File: src/rtl/spi_xfer_ctrl_pkg.sv
// Shared types and constants for the SPI transfer sequencer.
package spi_ctrl_pkg;
  typedef enum logic [2:0] {IDLE, SETUP, SHIFT, HOLD, WRITEBACK} state_t;

  localparam int DATA_W_DEF = 12;
  localparam int DIV_W_DEF  = 8;
  localparam int REG_W      = 32;
endpackage

File: src/rtl/spi_xfer_ctrl_if.sv
// CPU/register-side and serial-side signals of the SPI transfer sequencer.
interface spi_xfer_ctrl_if #(
  parameter int DIV_W = spi_ctrl_pkg::DIV_W_DEF
);
  import spi_ctrl_pkg::*;

  logic             start;
  logic [DIV_W-1:0] div;
  logic [REG_W-1:0] tx_data;
  logic             miso;
  logic             sclk;
  logic             cs_n;
  logic             mosi;
  logic [REG_W-1:0] rx_data;
  logic             rx_wr;
  logic             busy;
  logic             done;

  modport master (
    output start, div, tx_data, miso,
    input  sclk, cs_n, mosi, rx_data, rx_wr, busy, done
  );

  modport slave (
    input  start, div, tx_data, miso,
    output sclk, cs_n, mosi, rx_data, rx_wr, busy, done
  );
endinterface

File: src/rtl/spi_clk_div.sv
// Half-period counter: counts 0..div while enabled and flags the wrap cycle.
module spi_clk_div #(
  parameter int DIV_W = 8
) (
  input  logic             clk,
  input  logic             rst,
  input  logic             en,
  input  logic [DIV_W-1:0] div,
  output logic             tick
);
  logic [DIV_W-1:0] cnt;

  assign tick = en && (cnt == div);

  always_ff @(posedge clk) begin
    if (rst || !en || tick) cnt <= '0;
    else                    cnt <= cnt + 1'b1;
  end
endmodule

File: src/rtl/spi_xfer_ctrl.sv
// SPI mode-0 master sequencer: shifts the data register out MSB-first and
// writes the received word back through the priority write port.
module spi_xfer_ctrl
  import spi_ctrl_pkg::*;
#(
  parameter int DATA_W = DATA_W_DEF,
  parameter int DIV_W  = DIV_W_DEF
) (
  input logic            clk,
  input logic            rst,
  spi_xfer_ctrl_if.slave bus
);
  localparam int BCW = $clog2(DATA_W + 1);

  state_t           state;
  logic [DIV_W-1:0] div_q;
  logic [DATA_W-1:0] tx_sr, rx_sr, tx_nxt, rx_nxt;
  logic [BCW-1:0]   bit_cnt;
  logic             tick, cnt_en;
  logic             sclk_q, cs_n_q, mosi_q, rx_wr_q, busy_q, done_q;
  logic [REG_W-1:0] rx_data_q;
  logic             unused_tx_hi;

  // Bits above DATA_W belong to the register but are not transmitted.
  assign unused_tx_hi = |(bus.tx_data >> DATA_W);

  assign cnt_en = (state == SETUP) || (state == SHIFT) || (state == HOLD);
  assign tx_nxt = tx_sr << 1;
  assign rx_nxt = (rx_sr << 1) | DATA_W'(bus.miso);

  spi_clk_div #(.DIV_W(DIV_W)) u_div (
    .clk  (clk),
    .rst  (rst),
    .en   (cnt_en),
    .div  (div_q),
    .tick (tick)
  );

  always_ff @(posedge clk) begin
    if (rst) begin
      state     <= IDLE;
      div_q     <= '0;
      tx_sr     <= '0;
      rx_sr     <= '0;
      bit_cnt   <= '0;
      sclk_q    <= 1'b0;
      cs_n_q    <= 1'b1;
      mosi_q    <= 1'b0;
      rx_data_q <= '0;
      rx_wr_q   <= 1'b0;
      busy_q    <= 1'b0;
      done_q    <= 1'b0;
    end else begin
      rx_wr_q <= 1'b0;
      done_q  <= 1'b0;
      unique case (state)
        IDLE: if (bus.start) begin
          state   <= SETUP;
          div_q   <= bus.div;
          tx_sr   <= bus.tx_data[DATA_W-1:0];
          rx_sr   <= '0;
          bit_cnt <= '0;
          cs_n_q  <= 1'b0;
          busy_q  <= 1'b1;
          mosi_q  <= bus.tx_data[DATA_W-1];
        end
        SETUP: if (tick) begin
          state  <= SHIFT;
          sclk_q <= 1'b1;
          rx_sr  <= rx_nxt;
        end
        SHIFT: if (tick) begin
          if (sclk_q) begin
            sclk_q  <= 1'b0;
            bit_cnt <= bit_cnt + 1'b1;
            // Last falling edge keeps the final bit on mosi.
            if (bit_cnt != BCW'(DATA_W - 1)) begin
              tx_sr  <= tx_nxt;
              mosi_q <= tx_nxt[DATA_W-1];
            end
          end else if (bit_cnt == BCW'(DATA_W)) begin
            state <= HOLD;
          end else begin
            sclk_q <= 1'b1;
            rx_sr  <= rx_nxt;
          end
        end
        HOLD: if (tick) begin
          state     <= WRITEBACK;
          cs_n_q    <= 1'b1;
          mosi_q    <= 1'b0;
          rx_wr_q   <= 1'b1;
          done_q    <= 1'b1;
          rx_data_q <= REG_W'(rx_sr);
        end
        WRITEBACK: begin
          state  <= IDLE;
          busy_q <= 1'b0;
        end
        default: state <= IDLE;
      endcase
    end
  end

  assign bus.sclk    = sclk_q;
  assign bus.cs_n    = cs_n_q;
  assign bus.mosi    = mosi_q;
  assign bus.rx_data = rx_data_q;
  assign bus.rx_wr   = rx_wr_q;
  assign bus.busy    = busy_q;
  assign bus.done    = done_q;
endmodule

File: src/flat_wrapper.sv
// flat-port wrapper written by rule: the top's interface ports become plain ports
module spi_xfer_ctrl_flat import spi_ctrl_pkg::*;
#(
  parameter int DATA_W = DATA_W_DEF,
  parameter int DIV_W  = DIV_W_DEF
)
  (clk, rst, bus_start, bus_div, bus_tx_data, bus_miso, bus_sclk, bus_cs_n, bus_mosi, bus_rx_data, bus_rx_wr, bus_busy, bus_done);
  spi_xfer_ctrl_if #(.DIV_W(DIV_W)) bus_i ();
  input logic clk;
  input logic rst;
  input wire logic [$bits(bus_i.start)-1:0] bus_start;
  input wire logic [$bits(bus_i.div)-1:0] bus_div;
  input wire logic [$bits(bus_i.tx_data)-1:0] bus_tx_data;
  input wire logic [$bits(bus_i.miso)-1:0] bus_miso;
  output wire logic [$bits(bus_i.sclk)-1:0] bus_sclk;
  output wire logic [$bits(bus_i.cs_n)-1:0] bus_cs_n;
  output wire logic [$bits(bus_i.mosi)-1:0] bus_mosi;
  output wire logic [$bits(bus_i.rx_data)-1:0] bus_rx_data;
  output wire logic [$bits(bus_i.rx_wr)-1:0] bus_rx_wr;
  output wire logic [$bits(bus_i.busy)-1:0] bus_busy;
  output wire logic [$bits(bus_i.done)-1:0] bus_done;
  assign bus_i.start = bus_start;
  assign bus_i.div = bus_div;
  assign bus_i.tx_data = bus_tx_data;
  assign bus_i.miso = bus_miso;
  assign bus_sclk = bus_i.sclk;
  assign bus_cs_n = bus_i.cs_n;
  assign bus_mosi = bus_i.mosi;
  assign bus_rx_data = bus_i.rx_data;
  assign bus_rx_wr = bus_i.rx_wr;
  assign bus_busy = bus_i.busy;
  assign bus_done = bus_i.done;
  spi_xfer_ctrl #(.DATA_W(DATA_W), .DIV_W(DIV_W)) u_core (.clk(clk), .rst(rst), .bus(bus_i));
endmodule
File: config.mk
export PLATFORM = asap7
export DESIGN_NAME = spi_xfer_ctrl_flat
export DESIGN_NICKNAME = d
export VERILOG_FILES = /design/src/rtl/spi_xfer_ctrl_pkg.sv /design/src/rtl/spi_xfer_ctrl_if.sv /design/src/rtl/spi_clk_div.sv /design/src/rtl/spi_xfer_ctrl.sv /design/src/flat_wrapper.sv
export SDC_FILE = /design/constraint.sdc
export NUM_CORES = 1
export LEC_CHECK = 0
export BUFFER_PORTS_ARGS = -buffer_cell BUFx2_ASAP7_75t_R
export CELL_PAD_IN_SITES_DETAIL_PLACEMENT = 1
export CELL_PAD_IN_SITES_GLOBAL_PLACEMENT = 1
export CORE_MARGIN = 1
export CORE_UTILIZATION = 40
export CORNER = WC
export DETAILED_ROUTE_END_ITERATION = 8
export PLACE_DENSITY = 0.88
export SLEW_MARGIN = 20
export SYNTH_ARGS = -nofsm -noshare
export SYNTH_HDL_FRONTEND = slang
export SYNTH_SLANG_ARGS = --single-unit
File: constraint.sdc
# times in ps, capacitances in fF
create_clock -name clk -period 640 [get_ports clk]
set_clock_uncertainty 10 [all_clocks]
set_input_delay 64 -clock clk [delete_from_list [all_inputs] [get_ports clk]]
set_output_delay 64 -clock clk [all_outputs]
set_load 5 [all_outputs]
==> results by group, run 1 <==
Power and ir drop
  – Clock power share: a little under a quarter
  – Register share of total power: 44.0%
  – Pwr dens: about 5300 nW/um^2
  – Static leakage: about 0.58 uW
  – Sw Share: between 30% and 40%
  – Internal: 177 uW
  – Worst vdd ir: 2470 uV
  – Final Total Pwr: between 200 and 300 uW
  – Comb pwr share: about a third
  – Sw power: 90.8 uW

Clock tree
  – Root Buffer: BUFx4
  – Num CTS Buffers: 9
  – Post-CTS sizing: 0
  – Reg clk slew, reported paths: approximately 30 ps
  – Clk Latency, worst-skew pair: between 80 and 90 ps
  – Setup Buffers After CTS: 0
  – Hold buffers post-CTS: 0
  – CTS H-tree lvls: 3
  – CTS tree: done
  – CTS sink cnt: between 60 and 70
  – Worst-case clock buffer depth: 2

Cells and area
  – Fill count: 724
  – Non-filler cells, final: 457
  – Final net count: approximately 420
  – Area Growth Syn to Fin: 5.41%
  – Fraction of layout cells with a size suffix above 1: a little over a third
  – Register area: 18.4 sq um
  – Area of the multi-input gates: around 23 sq um
  – Ant. Diodes: 0
  – Post-Route Utilization: between 40 and 50%

Floorplan
  – Core ar.: between 100 and 150 sq um
  – Die height: ~13 microns
  – Num rows: 40
  – Chip width: ~13 microns
  – Initial Util: between 40 and 50%
  – Total Die Area: approximately 170 sq um
  – I/O pin cnt: approximately 80

Logic synthesis
  – Post-synthesis simple-gate area fraction: 22.0%
  – Synthesis Warnings: 1
  – Synth Cell Area: 47.7 sq um
  – Main synth FF type: DFFHQNx1
  – Synth cell count leaders: DFFHQNx1, BUFx2, NAND2x1
  – Syn avg cell area: 0.132 sq um
  – Yosys top cell by area: DFFHQNx1
  – Largest cells by area after synthesis: DFFHQNx1, NAND2x1, BUFx2, OA211x2, AOI211x1
  – Count leader, synth: DFFHQNx1
  – Xor/xnor share of the synthesized area: roughly 4.2%
  – Synth top area share: 38.5%
  – Netlist cell types: 35
  – Synth Instances: ~360
  – Main combinational cell family by area after synthesis: simple AND/OR/NAND/NOR gates
  – Compound-Gate Fraction of Synth Area: a little over a fifth
  – Part of the Yosys area used for sequential elements: 38.5%
  – Adder-cell share of the synthesized area: 0%
  – Yosys reg bits: 63
  – FFs w/ async S/R, synth: 0%

Placed design
  – Inst Count DP: between 400 and 500
  – IO buf count: 41
  – Dpl hpwl: just under 600 microns
  – Placement Setup Slack: 118 ps
  – Routability Congestion: a little over 0.5

Min path
  – Min-delay worst type: in2reg

GRT
  – GR Overflow Total: 0
  – Pin count of the biggest net entering global routing: 30
  – Number of global-route vias before repair: 3013
  – GRT Resource Usage Total: under 10%
  – First-pass GRT wire length: ~1.3 mm

Route
  – Post-Route WL: between 700 and 800 microns
  – Drt initial violations: between 50 and 60
  – WL per Instance: 1.75 microns
  – Drt pass-1 iters: 3
  – Post-route antenna net violation count: 0
  – Avg Vias per Cell: between 6 and 7
  – Routed vias: about 3000
  – DRC viols: 0

Setup path
  – Worst EP required: slightly below 700 ps
  – Worst path bufs/invs: 0
  – Setup CP Type: reg2reg
  – Critical-path cell list: XNOR2x1 -> AND4x2 -> NAND2x1 -> AOI221x1 -> OA211x2 -> AOI211x1
  – CP startpoint kind: register
  – CP top delay family: compound AO/OA/AOI/OAI gates
  – Critical path's slowest cell: AOI221x1
  – CP max FO: 12
  – Slowest cell delay on critical path: 107 ps
  – WP data arrival: around 580 ps
  – Crit. End Element: register

Timing
  – Final Hold Fails: 0
  – Total negative slack: 0 ps
  – Final worst setup slack: about 110 ps
  – Relative slew slack: 31.2%
  – RSZ-0062 raised after global routing: no
  – Fmax: about 1.9 GHz
  – Max Slew Vio Count: 0
  – Crit share post-route: between 80% and 90%
  – Setup Viol. Count Final: 0
  – Tightest Pin Transition: roughly 220 ps
  – Minimum clock period: roughly 530 ps

Flow run
  – Max cap viols: 0

Status
  – Run status: complete, no violations
## worst paths after layout
path	slack [ps]	endpoint	from	cells past startpoint
max	110	u_core.tx_sr[5]$_SDFFE_PP0P_	u_core.u_div.cnt[1]$_SDFF_PP0_	6
min	10	u_core.rx_sr[0]$_SDFFE_PP0P_	bus_miso	4
max reg2reg	110	u_core.tx_sr[5]$_SDFFE_PP0P_	u_core.u_div.cnt[1]$_SDFF_PP0_	6
min reg2reg	75	u_core.tx_sr[9]$_SDFFE_PP0P_	u_core.tx_sr[9]$_SDFFE_PP0P_	1
## stage by stage
stage	area, sq um	hold slack, ps
2_1_floorplan	48.5	71.0
3_3_place_gp	48.8	73.6
3_5_place_dp	48.8	74.6
4_1_cts	50.3	7.37
5_1_grt	50.3	6.33
6_report	50.3	9.54
## state kept, by name, indices dropped and copies added, names as in the netlist, 3 cells and up
| register | count |
|---|---|
| u_core.bus.rx_data | 12 |
| u_core.rx_sr | 12 |
| u_core.tx_sr | 11 |
| u_core.div_q | 8 |
| u_core.u_div.cnt | 8 |
| u_core.bit_cnt | 4 |
| u_core.state | 3 |
## cell type report
class,count,share of cell area (%)
multi-input cells,206,44.9
flip-flops and latches,63,36.5
repair buffers,47,6.82
well taps,80,4.64
clock buffers,14,2.99
inverters,27,2.35
tie cells,20,1.74
## tightest hold or removal path, stage by stage
cell	delay, ps
BUFx2	23
INVx1	10
OR4x1	22
OAI21x1	11
## power groups by stage
stage               logic (uW)  registers [uW]  clock network (uW)
CTS                       88.8             118                62.7
global route              92.9             119                65.3
detailed placement        88.4             122                   0
finish                    88.6             118                61.9
floorplan                 84.4             120                   0
global placement          87.2             121                   0
## kinds of logic (layout without fill, tap and decap cells)
group | Yosys count | in the layout
AOI/OAI and AO/OA | 80 | 80
DFF | 63 | 63
and+or+nand+nor | 114 | 114
buffers and inverters | 91 | 88
other | 1 | 20
xor gates and xnor gates | 12 | 12
## layout by cell type, fill, tap and decap left out, types with 2 or more instances in the layout
master	instances
AND4x2	3
BUFx2	49
OAI21x1	14
BUFx4	9
AOI221x1	2
AND2x2	9
NAND2x1	44
XNOR2x2	3
DFFHQNx1	63
OR4x1	17
BUFx4f	2
INVx1	27
AO21x1	9
OR3x1	4
OA211x2	32
AND4x1	2
OA21x2	4
XNOR2x1	6
AND3x1	9
TIELOx1	20
XOR2x2	3
AOI211x1	12
OR2x2	18
NOR2x1	5
AOI21x1	2
## routing by layer
layer,GRT usage [%],vias to the layer above,wire length [microns]
M7,0,-,0
M6,0,0,0
M5,1.86,0,27
M4,3.54,38,73
M3,12.5,145,394
M2,12.4,1582,304
M1,-,1185,-
Power figures use the tool's default switching activity.
==> inputs of run 2 (changes only) <==
- clock period: 640 -> 490 ps (I/O delays scaled with it)
==> results by group, run 2 (synthesis results as in run 1) <==
Route
  – Routed wire length on M4: 68 microns
  – WL per Instance: about 1.8 microns
  – WL M2: around 330 microns
  – DRC viols: 0
  – Max Used Layer: M5
  – M3 wire len: 423 microns
  – Post-Route WL: ~850 microns
  – Drt initial violations: 26
  – Routed vias: 3014
  – Avg Vias per Cell: around 6.2
  – Drt pass-1 iters: 4
  – Post-route antenna net violation count: 0

Setup path
  – Most used cell, CP: OR4x1
  – Worst path bufs/invs: 1
  – Slowest cell delay on critical path: ~100 ps
  – Critical path's slowest cell: DFFHQNx1
  – R2R depth: 7
  – Setup CP Type: reg2reg
  – WP data arrival: about 530 ps
  – Worst EP required: around 550 ps
  – CP top delay family: simple AND/OR/NAND/NOR gates
  – Critical-path cell list: XNOR2x1 -> AND4x2 -> NAND2x1 -> BUFx2 -> OR4x1 -> OR4x1 -> AOI21x1
  – Flop-to-flop setup slack: between 15 and 20 ps
  – CP startpoint kind: register
  – Crit path depth: 7
  – CP max FO: 5
  – Crit. End Element: register

Timing
  – Minimum clock period: between 400 and 500 ps
  – Fmax: between 2 and 2.5 GHz
  – Setup Viol. Count Final: 0
  – Total negative slack: 0 ps
  – Final Hold Fails: 0
  – Max Slew Vio Count: 0
  – RSZ-0062 raised after global routing: no
  – Tightest Pin Transition: between 200 and 250 ps
  – Crit share post-route: 96.7%
  – Relative slew slack: a little under a third

Cells and area
  – Non-filler cells, final: between 400 and 500
  – Area of the multi-input gates: roughly 23 sq um
  – Area Growth Syn to Fin: 10.4%
  – Ant. Diodes: 0
  – Register area: 18.4 sq um
  – Most frequent cells in the layout: BUFx2, DFFHQNx1, NAND2x1, OA211x2, INVx1
  – Fill count: around 750
  – Commonest non-fill, non-tap cell in the layout: BUFx2
  – Final net count: between 400 and 500
  – Fraction of layout cells with a size suffix above 1: ~40%

GRT
  – GRT Resource Usage Total: under 10%
  – Number of global-route vias before repair: about 3100
  – Pin count of the biggest net entering global routing: 30
  – GR Overflow Total: 0
  – First-pass GRT wire length: roughly 1.4 mm

Power and ir drop
  – Worst vdd ir: approximately 2800 uV
  – Pwr dens: about 7200 nW/um^2
  – Static leakage: about 0.63 uW
  – Final Total Pwr: 378 uW

Placed design
  – IO buf count: 41
  – Routability Congestion: roughly 0.51
  – Dpl hpwl: about 600 microns
  – Inst Count DP: ~450

Clock tree
  – CTS tree: done
  – Num CTS Buffers: 9
  – Worst-case clock buffer depth: 2
  – CTS H-tree lvls: 3
  – CTS sink cnt: 63
  – Clk Latency, worst-skew pair: 91 ps
  – Root Buffer: BUFx4
  – Reg clk slew, reported paths: 35 ps

Floorplan
  – Total Die Area: approximately 170 sq um
  – Chip width: about 13 microns
  – I/O pin cnt: between 80 and 90
  – Num rows: 40
  – Initial Util: between 40% and 50%
  – Die height: about 13 microns
  – Core ar.: 117 sq um

Flow run
  – Max cap viols: 0

Min path
  – Worst hold path depth: 3
  – Min-delay worst type: in2reg

Status
  – Run status: complete, no violations
run 2: cell count changes in the layout (fill, tap and decap cells not counted):
| cell | before | now |
|---|---|---|
| BUFx24 | 0 | 1 |
| INVx3 | 0 | 3 |
| INVx6 | 0 | 1 |
| INVx5 | 0 | 1 |
| BUFx4f | 2 | 0 |
| BUFx5 | 0 | 1 |
| BUFx3 | 0 | 2 |
| BUFx2 | 49 | 67 |
| BUFx6f | 0 | 1 |
run 2: worst paths after layout:
| check | from | end |
|---|---|---|
| setup reg to reg | u_core.u_div.cnt[2]$_SDFF_PP0_ | u_core.bit_cnt[3]$_SDFFE_PP0P_ |
| hold reg to reg | u_core.tx_sr[9]$_SDFFE_PP0P_ | u_core.tx_sr[9]$_SDFFE_PP0P_ |
| hold / removal | rst | u_core.bit_cnt[0]$_SDFFE_PP0P_ |
| setup / recovery | u_core.u_div.cnt[2]$_SDFF_PP0_ | u_core.bit_cnt[3]$_SDFFE_PP0P_ |
run 2: cell type report:
class	count	area share, %
Clock buffer	11	2.96
Clock inverter	5	0.831
Inverter	27	2.24
Multi-Input combinational cell	206	42.9
Sequential cell	63	34.9
Tap cell	80	4.43
Tie cell	20	1.66
Timing Repair Buffer	71	10.1
run 2: layer usage:
metal | vias up | global-route usage, %
M1 | 1235 | -
M2 | 1611 | 13.6
M3 | 129 | 13.0
M4 | 39 | 3.27
M5 | 0 | 2.26
M6 | 0 | 0
M7 | - | 0
run 2: per-stage QoR:
step / hold slack, ps / util (%) / setup slack (ps) / instance area, sq um
final: 8.79 / 44.9 / 16.4 / 52.7
after global routing: 3.66 / 44.9 / 3.19 / 52.7
after floorplan: 61.7 / - / 24.2 / 48.5
after CTS: 4.97 / 44.7 / 4.01 / 52.4
after detailed placement: 74.1 / 42.4 / 15.2 / 49.6
after global placement: 73.6 / 42.4 / 19.9 / 49.6
run 2: power breakdown:
part           leakage (uW)  total [uW]  internal, uW  switching, uW
logic                 0.427         126          52.5           72.8
registers             0.166         152           143           8.96
clock network        0.0361         100          52.8           47.5
run 2: repair_timing:
item	CTS	global route
endpoints found under the hold margin	11	0
setup buffers	0	2
setup endpoints to repair	0	10
gates resized for setup	0	0
hold buffers	11	0
run 2: worst min-delay path, stage by stage:
cell    delay, ps
BUFx2          19
BUFx2          41
NOR2x1         25
==> inputs of run 3 (changes only) <==
- REMOVE_ABC_BUFFERS: not set -> 1
- clock period: 490 -> 570 ps (I/O delays scaled with it)
==> results by group, run 3 (synthesis results as in run 1) <==
Status
  – Run status: complete, no violations

Cells and area
  – Final net count: about 430
  – Most frequent cells in the layout: DFFHQNx1, BUFx2, NAND2x1, OA211x2, INVx1
  – Commonest non-fill, non-tap cell in the layout: DFFHQNx1
  – Register area: 18.4 sq um
  – Area of the multi-input gates: 22.6 sq um
  – Ant. Diodes: 0
  – Fraction of layout cells with a size suffix above 1: between 30 and 40%
  – Fill count: between 700 and 800
  – Area Growth Syn to Fin: 9.05%

Setup path
  – CP startpoint kind: register
  – CP max FO: 14
  – R2R depth: 6
  – Worst EP required: 625 ps
  – RR Startpoint: u_core.u_div.cnt[6]$_SDFF_PP0_
  – Reg2reg end: u_core.rx_sr[3]$_SDFFE_PP0P_
  – Setup crit end: u_core.rx_sr[3]$_SDFFE_PP0P_
  – Setup CP Type: reg2reg
  – Critical path origin: u_core.u_div.cnt[6]$_SDFF_PP0_
  – Crit. End Element: register
  – Flop-to-flop setup slack: around 31 ps
  – WP data arrival: slightly below 600 ps

Min path
  – Min-delay worst type: in2reg

Route
  – Avg Vias per Cell: between 6 and 7
  – WL per Instance: roughly 1.8 microns
  – Post-Route WL: approximately 820 microns
  – DRC viols: 0
  – Routed vias: slightly below 3000
  – Drt initial violations: between 40 and 50
  – Drt pass-1 iters: 3
  – Post-route antenna net violation count: 0

Clock tree
  – CTS tree: done
  – CTS sink cnt: between 60 and 70
  – Root Buffer: BUFx4
  – CTS H-tree lvls: 3
  – Reg clk slew, reported paths: roughly 32 ps
  – Clk Latency, worst-skew pair: ~90 ps
  – Worst-case clock buffer depth: 2
  – Num CTS Buffers: 9

Power and ir drop
  – Static leakage: between 0.6 and 0.7 uW
  – Register share of total power: roughly two fifths
  – Pwr dens: ~6500 nW/um^2
  – Sw Share: between 30% and 40%
  – Comb pwr share: between 20% and 30%
  – Worst vdd ir: ~2700 uV
  – Final Total Pwr: about 340 uW
  – Internal: between 200 and 250 uW
  – Sw power: about 110 uW
  – Clock power share: between 30% and 40%

Placed design
  – IO buf count: ~40
  – Routability Congestion: 0.520
  – Placement Setup Slack: about 6.5 ps
  – Dpl hpwl: between 500 and 600 microns

Floorplan
  – Initial Util: approximately two fifths
  – I/O pin cnt: 82
  – Total Die Area: between 150 and 200 sq um
  – Core ar.: around 120 sq um
  – Chip width: 12.9 microns
  – Die height: about 13 microns
  – Num rows: 40

GRT
  – First-pass GRT wire length: around 1.4 mm
  – Number of global-route vias before repair: between 3000 and 4000
  – M3 Resource Use GR: 12.2%
  – GRT Resource Usage Total: between 6 and 7%
  – Routing usage on M2: a little over an eighth
  – GR Overflow Total: 0
  – Grt M4 use: under 10%
  – Most Used Layer, Global Route: M2
  – Pin count of the biggest net entering global routing: 28

Timing
  – Relative slew slack: about 30%
  – Setup Viol. Count Final: 0
  – Crit share post-route: a little over nine tenths
  – Final hold slack: about 5.5 ps
  – Tightest Pin Transition: 222 ps
  – Total negative slack: 0 ps
  – Max Slew Vio Count: 0
  – RSZ-0062 raised after global routing: no
  – Final worst setup slack: between 30 and 40 ps
  – Minimum clock period: approximately 540 ps
  – Fmax: around 1.9 GHz
  – Final Hold Fails: 0

Flow run
  – Max cap viols: 0
run 3: cell types whose count changed in the layout (fill, tap and decap cells not counted), sizes merged:
cell,delta
BUF,-12
INV,-4
run 3: critical path, stage by stage (launching register included):
cell and delay, ps:
DFFHQNx1 99, XNOR2x2 63, AND4x2 32, NAND2x1 62
AO21x1 113, NOR2x2 96, OAI21x1 35
run 3: timing repair:
item	CTS	global route
gates resized for setup	1	0
hold buffers	1	8
setup endpoints to repair	1	0
setup buffers	0	0
endpoints found under the hold margin	6	8
run 3: stage by stage:
step	utilization (%)	cell area, sq um	std cells
3_5_place_dp	41.5	48.7	442
5_1_grt	44.4	52.0	467
3_3_place_gp	41.5	48.7	442
2_1_floorplan	-	43.0	316
4_1_cts	43.9	51.4	459
6_report	44.4	52.0	467
run 3: worst min-delay path by stage:
stage                     slack [ps]                    startpoint  cells past startpoint                             end
after floorplan                   38                           rst                      1  u_core.bit_cnt[3]$_SDFFE_PP0P_
final                              6                      bus_miso                      4    u_core.rx_sr[0]$_SDFFE_PP0P_
after global routing             0.8                      bus_miso                      4    u_core.rx_sr[0]$_SDFFE_PP0P_
after CTS                          2                    bus_div[0]                      2    u_core.div_q[0]$_SDFFE_PP0P_
after detailed placement          74  u_core.tx_sr[1]$_SDFFE_PP0P_                      1    u_core.tx_sr[1]$_SDFFE_PP0P_
after global placement            74  u_core.tx_sr[5]$_SDFFE_PP0P_                      1    u_core.tx_sr[5]$_SDFFE_PP0P_
run 3: cell type report:
class / instances / share of cell area, %
clock buffer: 15 / 4.85
clock inverter: 1 / 0.140
inverter: 27 / 2.27
multi-input combinational: 206 / 43.5
sequential: 63 / 35.3
tap: 80 / 4.49
tie: 20 / 1.68
timing repair buffer: 55 / 7.71
run 3: power by group through the flow:
stage / Sequential (uW) / Clock, uW / Combinational [uW]
5_1_grt: 133 / 113 / 105
4_1_cts: 132 / 109 / 99.2
2_1_floorplan: 136 / 0 / 80.8
3_3_place_gp: 136 / 0 / 96.0
3_5_place_dp: 136 / 0 / 97.7
6_report: 132 / 108 / 99.6
run 3: per-layer routing:
metal | routed length, microns | share of wire (%)
M5 | 30 | 3.7
M7 | 0 | 0
M4 | 73 | 8.9
M6 | 0 | 0
M2 | 321 | 39
M3 | 395 | 48
